[src/rtl/fp_err_monitor.sv]
// Measures fp32 ULP error between an exact and an approximate multiplier over a run of N pairs.
// Accepted pairs pass a two-stage key/difference pipeline before the statistics update.
module fp_err_monitor #(
  parameter int CNT_W = 16,
  parameter int ACC_W = 48
) (
  input  logic             clk,
  input  logic             rst,
  input  logic             start,
  input  logic [CNT_W-1:0] num_samples,
  input  logic             in_valid,
  output logic             in_ready,
  input  logic [31:0]      exact,
  input  logic [31:0]      approx,
  output logic             busy,
  output logic             done,
  output logic [CNT_W-1:0] sample_cnt,
  output logic [CNT_W-1:0] mismatch_cnt,
  output logic [CNT_W-1:0] nan_cnt,
  output logic [31:0]      max_ulp,
  output logic [ACC_W-1:0] sum_ulp
);

  typedef enum logic [1:0] {IDLE, RUN, DONE} state_t;

  state_t           state, state_nxt;
  logic [CNT_W-1:0] n_lat;
  logic [CNT_W-1:0] acc_cnt;
  logic             accept;

  logic [31:0] key_e_p0, key_a_p0;
  logic        nan_p0, vld_p0;
  logic [31:0] diff_p1;
  logic        nan_p1, vld_p1;

  // Monotonic integer key: -0 folds onto +0 so both zeros map to the same key.
  function automatic logic [31:0] fp_key(input logic [31:0] x);
    logic [31:0] z;
    z = (x == 32'h8000_0000) ? 32'h0 : x;
    return z[31] ? ~z : (z ^ 32'h8000_0000);
  endfunction

  function automatic logic is_nan(input logic [31:0] x);
    return (x[30:23] == 8'hFF) && (x[22:0] != 23'h0);
  endfunction

  function automatic logic [ACC_W-1:0] sat_add(input logic [ACC_W-1:0] acc,
                                              input logic [31:0] d);
    logic [ACC_W:0] s;
    s = {1'b0, acc} + {{(ACC_W-31){1'b0}}, d};
    return s[ACC_W] ? {ACC_W{1'b1}} : s[ACC_W-1:0];
  endfunction

  function automatic logic [31:0] abs_diff(input logic [31:0] a, input logic [31:0] b);
    return (a >= b) ? (a - b) : (b - a);
  endfunction

  assign accept = in_valid && in_ready;

  always_ff @(posedge clk) begin
    if (rst) state <= IDLE;
    else     state <= state_nxt;
  end

  always_comb begin
    state_nxt = state;
    case (state)
      IDLE: if (start) state_nxt = (num_samples == '0) ? DONE : RUN;
      RUN:  if ((acc_cnt == n_lat) && !vld_p0 && !vld_p1) state_nxt = DONE;
      DONE: state_nxt = IDLE;
      default: state_nxt = IDLE;
    endcase
  end

  always_comb begin
    in_ready = (state == RUN) && (acc_cnt < n_lat);
    busy     = (state == RUN) || (state == DONE);
    done     = (state == DONE);
  end

  always_ff @(posedge clk) begin
    if (rst) begin
      n_lat   <= '0;
      acc_cnt <= '0;
    end else if (state == IDLE && start) begin
      n_lat   <= num_samples;
      acc_cnt <= '0;
    end else if (accept) begin
      acc_cnt <= acc_cnt + 1'b1;
    end
  end

  // Stage p0: operand keys and NaN detection
  always_ff @(posedge clk) begin
    if (rst) vld_p0 <= 1'b0;
    else     vld_p0 <= accept;
  end

  always_ff @(posedge clk) begin
    key_e_p0 <= fp_key(exact);
    key_a_p0 <= fp_key(approx);
    nan_p0   <= is_nan(exact) || is_nan(approx);
  end

  // Stage p1: absolute key distance
  always_ff @(posedge clk) begin
    if (rst) vld_p1 <= 1'b0;
    else     vld_p1 <= vld_p0;
  end

  always_ff @(posedge clk) begin
    diff_p1 <= abs_diff(key_e_p0, key_a_p0);
    nan_p1  <= nan_p0;
  end

  // Statistics update, one cycle after p1
  always_ff @(posedge clk) begin
    if (rst) begin
      sample_cnt   <= '0;
      mismatch_cnt <= '0;
      nan_cnt      <= '0;
      max_ulp      <= '0;
      sum_ulp      <= '0;
    end else if (state == IDLE && start) begin
      sample_cnt   <= '0;
      mismatch_cnt <= '0;
      nan_cnt      <= '0;
      max_ulp      <= '0;
      sum_ulp      <= '0;
    end else if (vld_p1) begin
      sample_cnt <= sample_cnt + 1'b1;
      if (nan_p1) begin
        nan_cnt <= nan_cnt + 1'b1;
      end else begin
        sum_ulp <= sat_add(sum_ulp, diff_p1);
        if (diff_p1 > max_ulp) max_ulp <= diff_p1;
        if (diff_p1 != 32'h0) mismatch_cnt <= mismatch_cnt + 1'b1;
      end
    end
  end

endmodule

[config.mk]
export PLATFORM = asap7
export DESIGN_NAME = fp_err_monitor
export DESIGN_NICKNAME = d
export VERILOG_FILES = /design/src/rtl/fp_err_monitor.sv
export SDC_FILE = /design/constraint.sdc
export NUM_CORES = 1
export LEC_CHECK = 0
export BUFFER_PORTS_ARGS = -buffer_cell BUFx2_ASAP7_75t_R
export CAP_MARGIN = 20
export CORE_MARGIN = 2.5
export CORE_UTILIZATION = 45
export CORNER = BC
export CTS_BUF_LIST = BUFx4_ASAP7_75t_R BUFx8_ASAP7_75t_R
export DETAILED_ROUTE_END_ITERATION = 10
export GPL_ROUTABILITY_DRIVEN = 0
export PLACE_DENSITY_LB_ADDON = 0.3
export SETUP_SLACK_MARGIN = 20.0
export SYNTH_ARGS = -nofsm -noshare
export SYNTH_HDL_FRONTEND = slang
export SYNTH_SLANG_ARGS = --single-unit
[constraint.sdc]
# times in ps, capacitances in fF
create_clock -name clk -period 292 [get_ports clk]
set_clock_uncertainty 10 [all_clocks]
set_input_delay 14.6 -clock clk [delete_from_list [all_inputs] [get_ports clk]]
set_output_delay 14.6 -clock clk [all_outputs]
set_load 1 [all_outputs]
Word level (Yosys, flattened, before mapping) --
Cells that the tools add are included.
Cells by class: add/sub/neg operators 7, reduce and logical (&&, ||, !) cells 22, eq/ne operators 9, multiplexer cells 10, bitwise logic cells 5, magnitude comparators 3
Operator list (number):
- $mux 32 | 5
- $add 16x1->16 const B | 4
- $eq 32x32->1 const B | 2
- $not 32->32 | 2
- $sub 32x32->32 | 2
- $add 48x32->49 | 1
- $mux 48 | 1
- $reduce_bool 23->1 | 2
- $ge 32x32->1 | 1
- $gt 32x32->1 | 1
- $reduce_bool 32->1 | 1
- $eq 16x16->1 | 1
- $eq 8x8->1 const B | 2
- $logic_not 16->1 | 1
- $lt 16x16->1 | 1
- $logic_and 1x1->1 | 7
- $mux 2 | 3
- $reduce_and 2->1 | 3
- $reduce_and 3->1 | 2
- $ne 2x2->1 const B | 2
- $pmux 2 s2 | 1
- $not 1->1 | 3
- $eq 2x1->1 const B | 1
- $eq 2x2->1 const B | 1
- 4 further kinds | 6
Storage, ports and cells: logic and storage cells 71, bits in registers 262, input port bits 84

Logic depth before layout (Yosys ltp) --
Gate-level depths: netlist of the first run.
depth after elaboration 5, depth in mapped cells 12, gate-level depth less buffers 10

Least setup slack after synthesis of the first run --
OpenSTA, ideal clock, no wires.
path type reg-to-reg, start point reg diff_p1[0], end point reg sum_ulp[15], period minus slack after synthesis 334.1 ps, required time 266.8 ps, arrival 309.0 ps, setup slack -42.1 ps, buffers on the path 2, cell stages (with the launch flop) 13, cells stage by stage DFFHQNx1 -> OR2x2 -> FAx1 -> MAJx2 -> MAJx2 -> AO21x1 -> AO211x2 -> AOI21x1 -> OA21x2 -> BUFx2 -> BUFx2 -> AOI21x1 -> OA211x2
Between the ends: cells in the longest elaborated chain, start to end 2
RTL lines:
- from (decl) | RTL line 33 | logic [31:0] diff_p1;
- from (signal assigned) | RTL line 112 | diff_p1 <= abs_diff(key_e_p0, key_a_p0);
- $add 48x32->49 | RTL line 50 | s = {1'b0, acc} + {{(ACC_W-31){1'b0}}, d};
- $mux 48 | RTL line 51 | return s[ACC_W] ? {ACC_W{1'b1}} : s[ACC_W-1:0];
- to (signal assigned) | RTL line 135 | sum_ulp <= sat_add(sum_ulp, diff_p1);
- to (decl) | RTL line 21 | output logic [ACC_W-1:0] sum_ulp
No other way between the ends. A chain may end at the register's enable or synchronous reset.

Worst setup path after layout of the first run --
start point reg key_e_p0[13], end point reg diff_p1[1]
Between the ends: cells in the longest elaborated chain, start to end 2
RTL lines:
- from (decl) | RTL line 31 | logic [31:0] key_e_p0, key_a_p0;
- from (signal assigned) | RTL line 100 | key_e_p0 <= fp_key(exact);
- $ge 32x32->1 | RTL line 55 | return (a >= b) ? (a - b) : (b - a);
- $mux 32 | RTL line 55
No other way between the ends.

==> results.yml, run 1 <==
logic_synthesis:
  synth_seq_area_share_pct: 28.3
  syn_avg_cell_area_um2: 0.125
  synth_ff_type: "DFFHQNx1"
  netlist_instances: 2159
  yosys_warnings: 1
  syn_nets: 2244
  synth_area_um2: 270
  ys_types: 46
  synth_seq_cells: 262
  synthArstFlopShare_pct: 0
clock_tree:
  root_buffer: "BUFx8"
  cts_buffers: 35
  clock_latency_ps: 66
  max-clock-path-buffers: 3
  clk_pin_slew_worst_paths_ps: 13
  cts_sinks: 262
  cts_max_level: 2
  cts_tree: "done"
pwr:
  finalPower_mw: 5.77
  max-vdd-ir-drop_v: 0.00588
  power_density_nw_per_um2: 16200
  power_leakage_nw: 258
status:
  violations: "negative setup slack"
  status: "finished, violations left"
place:
  preCtsSetupSlack_ps: -7.55
  post-dp-hpwl_um: 5510
  io_buffers: 214
  dp_cells: 2726
  dpl_cell_area_um2: 308
worst_setup_path:
  critPathKind: "reg -> reg"
  worstPathRequired_ps: 337
  cp-end-kind: "flop"
  critPathArrivalTime_ps: 338
  cp-start-kind: "flop"
  path_max_fanout: 7
die:
  start_util_pct: 46.0
  rows: 89
  dieArea_um2: 869
  die_y_um: 29.5
  coreArea_um2: 587
  die_w_um: 29.5
  io_pins: 215
timing:
  slew_viol_final: 0
  setup_viol: 4
  rsz0062_at_grt: "yes"
  finalHoldViolCount: 0
  slew_headroom_pct: 68.8
  fin_hold_ws_ps: 6.69
  setup_ws_ps: -0.833
  period_share_pct: 100
  min_period_ps: 293
  worstMarginPinSlew_ps: 99.9
  fmax_mhz: 3410
  setup-tns-final_ps: -1.84
drt:
  wl_m3_um: 3820
  routed_wl_um: 7510
  m4_length_um: 719
  drc: 0
  first_pass_iters: 4
  via_count: 23400
  ant_nets: 0
  routedLengthm2_um: 2670
  wl_per_cell_um: 2.32
  first_iter_violations: 398
  via_per_inst: 7.23
cells_and_area:
  layout_commonest_cell: "BUFx2"
  final_cell_mix: "BUFx2 (570), BUFx3 (319), INVx1 (260)"
  fin_nets: 3116
  synthToLayoutAreaGrowth_pct: 31.8
  final_cell_area_um2: 355
  drive_above_1_share_pct: 56.8
  stdcell_count: 3235
  post-route-util_pct: 60.6
  antennaDiodeCount: 0
global_route:
  overflow: 0
  grt_pass1_vias: 21600
  grt_pass1_wl_um: 11400
  grt_start_max_net_pins: 40
  track_usage_pct: 10.0
flow_run:
  maxCapViolCount: 0
worst_hold_path:
  hp-class: "in -> reg"
[what timing repair did]
action                                 4_1_cts  5_1_grt
hold buffers                               355        0
resized for setup                           63       22
pin swaps                                  110       69
endpoints found under the hold margin       91        0
setup buffers                               53       28
cloned                                      10        0
setup endpoints to repair                  130      135
[per-layer routing]
layer	global-route usage, %	vias to the layer above	part of all wire [%]
M3	21.9	1310	51
M2	21.1	12600	36
M6	0	2	0
M5	2.54	2	3.9
M7	0.0579	-	0.067
M4	2.82	208	9.6
M1	-	9243	-
[path summary, 6_finish.rpt]
kind / slack [ps] / cells after the start / end / startpoint
worst max-delay path: -0.8 / 11 / diff_p1[1] / key_e_p0[13]
worst min register to register: 24 / 1 / nan_p1 / nan_p0
worst min-delay path: 7 / 6 / key_e_p0[24] / exact[24]
worst max register to register: -0.8 / 11 / diff_p1[1] / key_e_p0[13]
[cells by family after synthesis]
group / Yosys count / share of synthesized area [%]
adders and majority gates: 69 / 3.39
and+or+nand+nor: 698 / 23.6
buffers and inverters: 367 / 7.35
DFF: 262 / 28.3
AOI/OAI and AO/OA: 537 / 23.8
xor gates and xnor gates: 226 / 13.5
[cells in the mapped netlist, drive strengths merged (11+ instances only)]
cell | instances | share of area, %
AO22 | 22 | 1.1
OAI21 | 51 | 2.2
NAND2 | 179 | 5.8
AO21 | 123 | 4.0
AO221 | 42 | 2.3
OA211 | 101 | 4.4
OR2 | 69 | 2.2
XOR2 | 48 | 2.9
DFFHQN | 262 | 28
OA21 | 74 | 2.8
BUF | 104 | 3.1
AND2 | 106 | 3.5
AND3 | 112 | 3.6
NOR2 | 25 | 0.81
XNOR2 | 178 | 11
OR5 | 18 | 0.78
AOI221 | 11 | 0.83
AO31 | 11 | 0.95
AND4 | 44 | 1.7
AOI21 | 52 | 2.2
OR3 | 94 | 3.1
INV | 263 | 4.3
MAJ | 68 | 3.3
OR4 | 34 | 1.3
[sequential cells by signal, summed over array words and instances (netlist names), 2 cells and up]
| register | cells |
|---|---|
| state | 2 |
| key_e_p0 | 32 |
| mismatch_cnt | 16 |
| nan_cnt | 16 |
| diff_p1 | 32 |
| max_ulp | 32 |
| sum_ulp | 48 |
| key_a_p0 | 32 |
| sample_cnt | 16 |
| n_lat | 16 |
| acc_cnt | 16 |
[report_power, final]
part,switching (mW),total (mW),internal (mW),leakage [nW]
combinational,1.22,2.71,1.49,208
sequential,0.175,1.75,1.58,42.3
clock,0.544,1.30,0.760,7.89
[worst max-delay path, cell delays in order, from the launching register on]
cell and delay (ps):
DFFHQNx2 50, XNOR2x2 25, AND2x2 16, AND4x1 25, AND2x2 17, OA31x2 25
OAI21x1 18, BUFx3 19, AND2x4 18, BUFx6f 15, OA21x2 17, XOR2x2 23
[layout make-up]
cell class / instances / area, um^2
Sequential cell: 262 / 76.6
Fill cell: 2814 / 231
Clock inverter: 10 / 0.816
Inverter: 263 / 11.5
Clock buffer: 53 / 8.54
Timing Repair Buffer: 939 / 77.2
Tap cell: 178 / 5.19
Multi-Input combinational cell: 1530 / 175
Power figures use the tool's default switching activity.
==> inputs of run 2 (changes only) <==
--- a/config.mk
+++ b/config.mk
@@ -7,6 +7,7 @@
 export LEC_CHECK = 0
 export BUFFER_PORTS_ARGS = -buffer_cell BUFx2_ASAP7_75t_R
 export CAP_MARGIN = 20
+export CORE_ASPECT_RATIO = 1.1
 export CORE_MARGIN = 2.5
 export CORE_UTILIZATION = 45
 export CORNER = BC
==> run 2 against run 1 <==
Against the previous run: the run still ends with negative setup slack unresolved; via count grew 2.1%; routed wire length grew 3.5%; sequential share of layout area shrank 0.050 points; critical endpoint is now diff_p1[29].
==> results.yml, run 2 (synthesized netlist as in run 1, its figures left out) <==
cells_and_area:
  final_cell_area_um2: 356
  fin_nets: 3147
  largest_reg_flops: 48
  drive_above_1_share_pct: 56.7
  layout_commonest_cell: "BUFx2"
  largest-register: "sum_ulp"
  fill_cells: 2791
  multi_input_area_um2: 175
  final_cell_mix: "BUFx2 (619), BUFx3 (305), INVx1 (260)"
  antennaDiodeCount: 0
  synthToLayoutAreaGrowth_pct: 32.1
  seq_area_um2: 76.6
global_route:
  track_usage_pct: 10.3
  grt_pass1_wl_um: 11600
  grt_start_max_net_pins: 37
  grt_pass1_vias: 22200
  overflow: 0
worst_setup_path:
  worstPathRequired_ps: 340
  critPathArrivalTime_ps: 345
  cp-end-kind: "flop"
  cp-start-kind: "flop"
  path_max_fanout: 9
  critPathKind: "reg -> reg"
die:
  rows: 94
  start_util_pct: 45.6
  io_pins: 215
  die_w_um: 28.3
  die_y_um: 30.7
  dieArea_um2: 869
  coreArea_um2: 591
worst_hold_path:
  hp-class: "in -> reg"
clock_tree:
  clock_latency_ps: 69
  cts_sinks: 262
  cts_tree: "done"
  clk_pin_slew_worst_paths_ps: 14
  max-clock-path-buffers: 3
  cts_max_level: 1
  root_buffer: "BUFx8"
  cts_buffers: 31
drt:
  wl_per_cell_um: 2.37
  ant_nets: 0
  first_pass_iters: 4
  routed_wl_um: 7780
  via_per_inst: 7.30
  drc: 0
  via_count: 23900
  first_iter_violations: 571
timing:
  setup_ws_ps: -5.21
  rsz0062_at_grt: "yes"
  slew_headroom_pct: 70.3
  fmax_mhz: 3360
  setup_viol: 12
  fin_hold_ws_ps: 7.14
  period_share_pct: 102
  min_period_ps: 297
  worstMarginPinSlew_ps: 95.2
  slew_viol_final: 0
  finalHoldViolCount: 0
pwr:
  max-vdd-ir-drop_v: 0.00628
  power_leakage_nw: 256
  finalPower_mw: 5.72
  power_density_nw_per_um2: 16100
place:
  io_buffers: 214
  dpl_cell_area_um2: 310
  post-dp-hpwl_um: 5600
  preCtsSetupSlack_ps: -12.6
status:
  status: "finished, violations left"
  violations: "negative setup slack"
flow_run:
  maxCapViolCount: 0
==> run 2: cell count changes in the layout (fill, tap and decap cells not counted), sizes merged <==
cell	change
BUF	+25
AO31	+1
OA21	+2
CKINVDC	+1
INV	+1
==> run 2: where the power goes <==
part / internal, mW / switching [mW]
Clock: 0.686 / 0.542
Sequential: 1.58 / 0.180
Combinational: 1.51 / 1.22
Total: 3.77 / 1.94
==> run 2: final cells by class <==
type / instances / area share, %
clock inverter: 12 / 0.336
sequential: 262 / 21.5
multi-input combinational: 1533 / 49.1
inverter: 263 / 3.24
clock buffer: 46 / 2.14
timing repair buffer: 971 / 22.1
tap: 188 / 1.54
==> run 2: worst paths after layout <==
kind	from	to	slack [ps]	cells after the start
max	key_a_p0[10]	diff_p1[29]	-5	11
min	num_samples[13]	n_lat[13]	7	6
max reg2reg	key_a_p0[10]	diff_p1[29]	-5	11
min reg2reg	nan_p0	nan_p1	29	1
==> run 2: stage by stage <==
step | setup TNS [ps] | utilization (%) | std cells
floorplan | -545 | - | 2159
global placement | -70.5 | 52.4 | 2741
finish | -24.7 | 60.3 | 3275
global route | -165 | 60.3 | 3275
detailed placement | -158 | 52.4 | 2741
CTS | -2.99 | 59.8 | 3249
==> run 2: repair_timing <==
item	4_1_cts	5_1_grt
setup buffers	35	26
hold buffers	404	0
cloned	11	0
hold endpoints to repair	88	0
setup endpoints to repair	131	139
gates resized for setup	40	20
pin swaps	95	56
==> run 2: worst max-delay path, cell delays in order (launching register included) <==
cell and delay [ps]:
DFFHQNx1 42, BUFx3 19, INVx1 11, NAND2x1 20, MAJx2 20, AND3x1 22
OA31x2 31, OAI21x1 20, BUFx6f 22, AO21x1 18, AO32x1 22, XOR2x2 25
==> run 2: routing by layer <==
layer / wire (um) / GRT usage [%] / vias to the layer above / part of all wire, %
M7: 12 / 0.148 / - / 0.15
M6: 0 / 0.0140 / 4 / 0
M5: 360 / 3.08 / 6 / 4.6
M4: 762 / 2.53 / 230 / 9.8
M3: 4020 / 23.2 / 1458 / 52
M2: 2620 / 20.6 / 12900 / 34
M1: - / - / 9311 / -
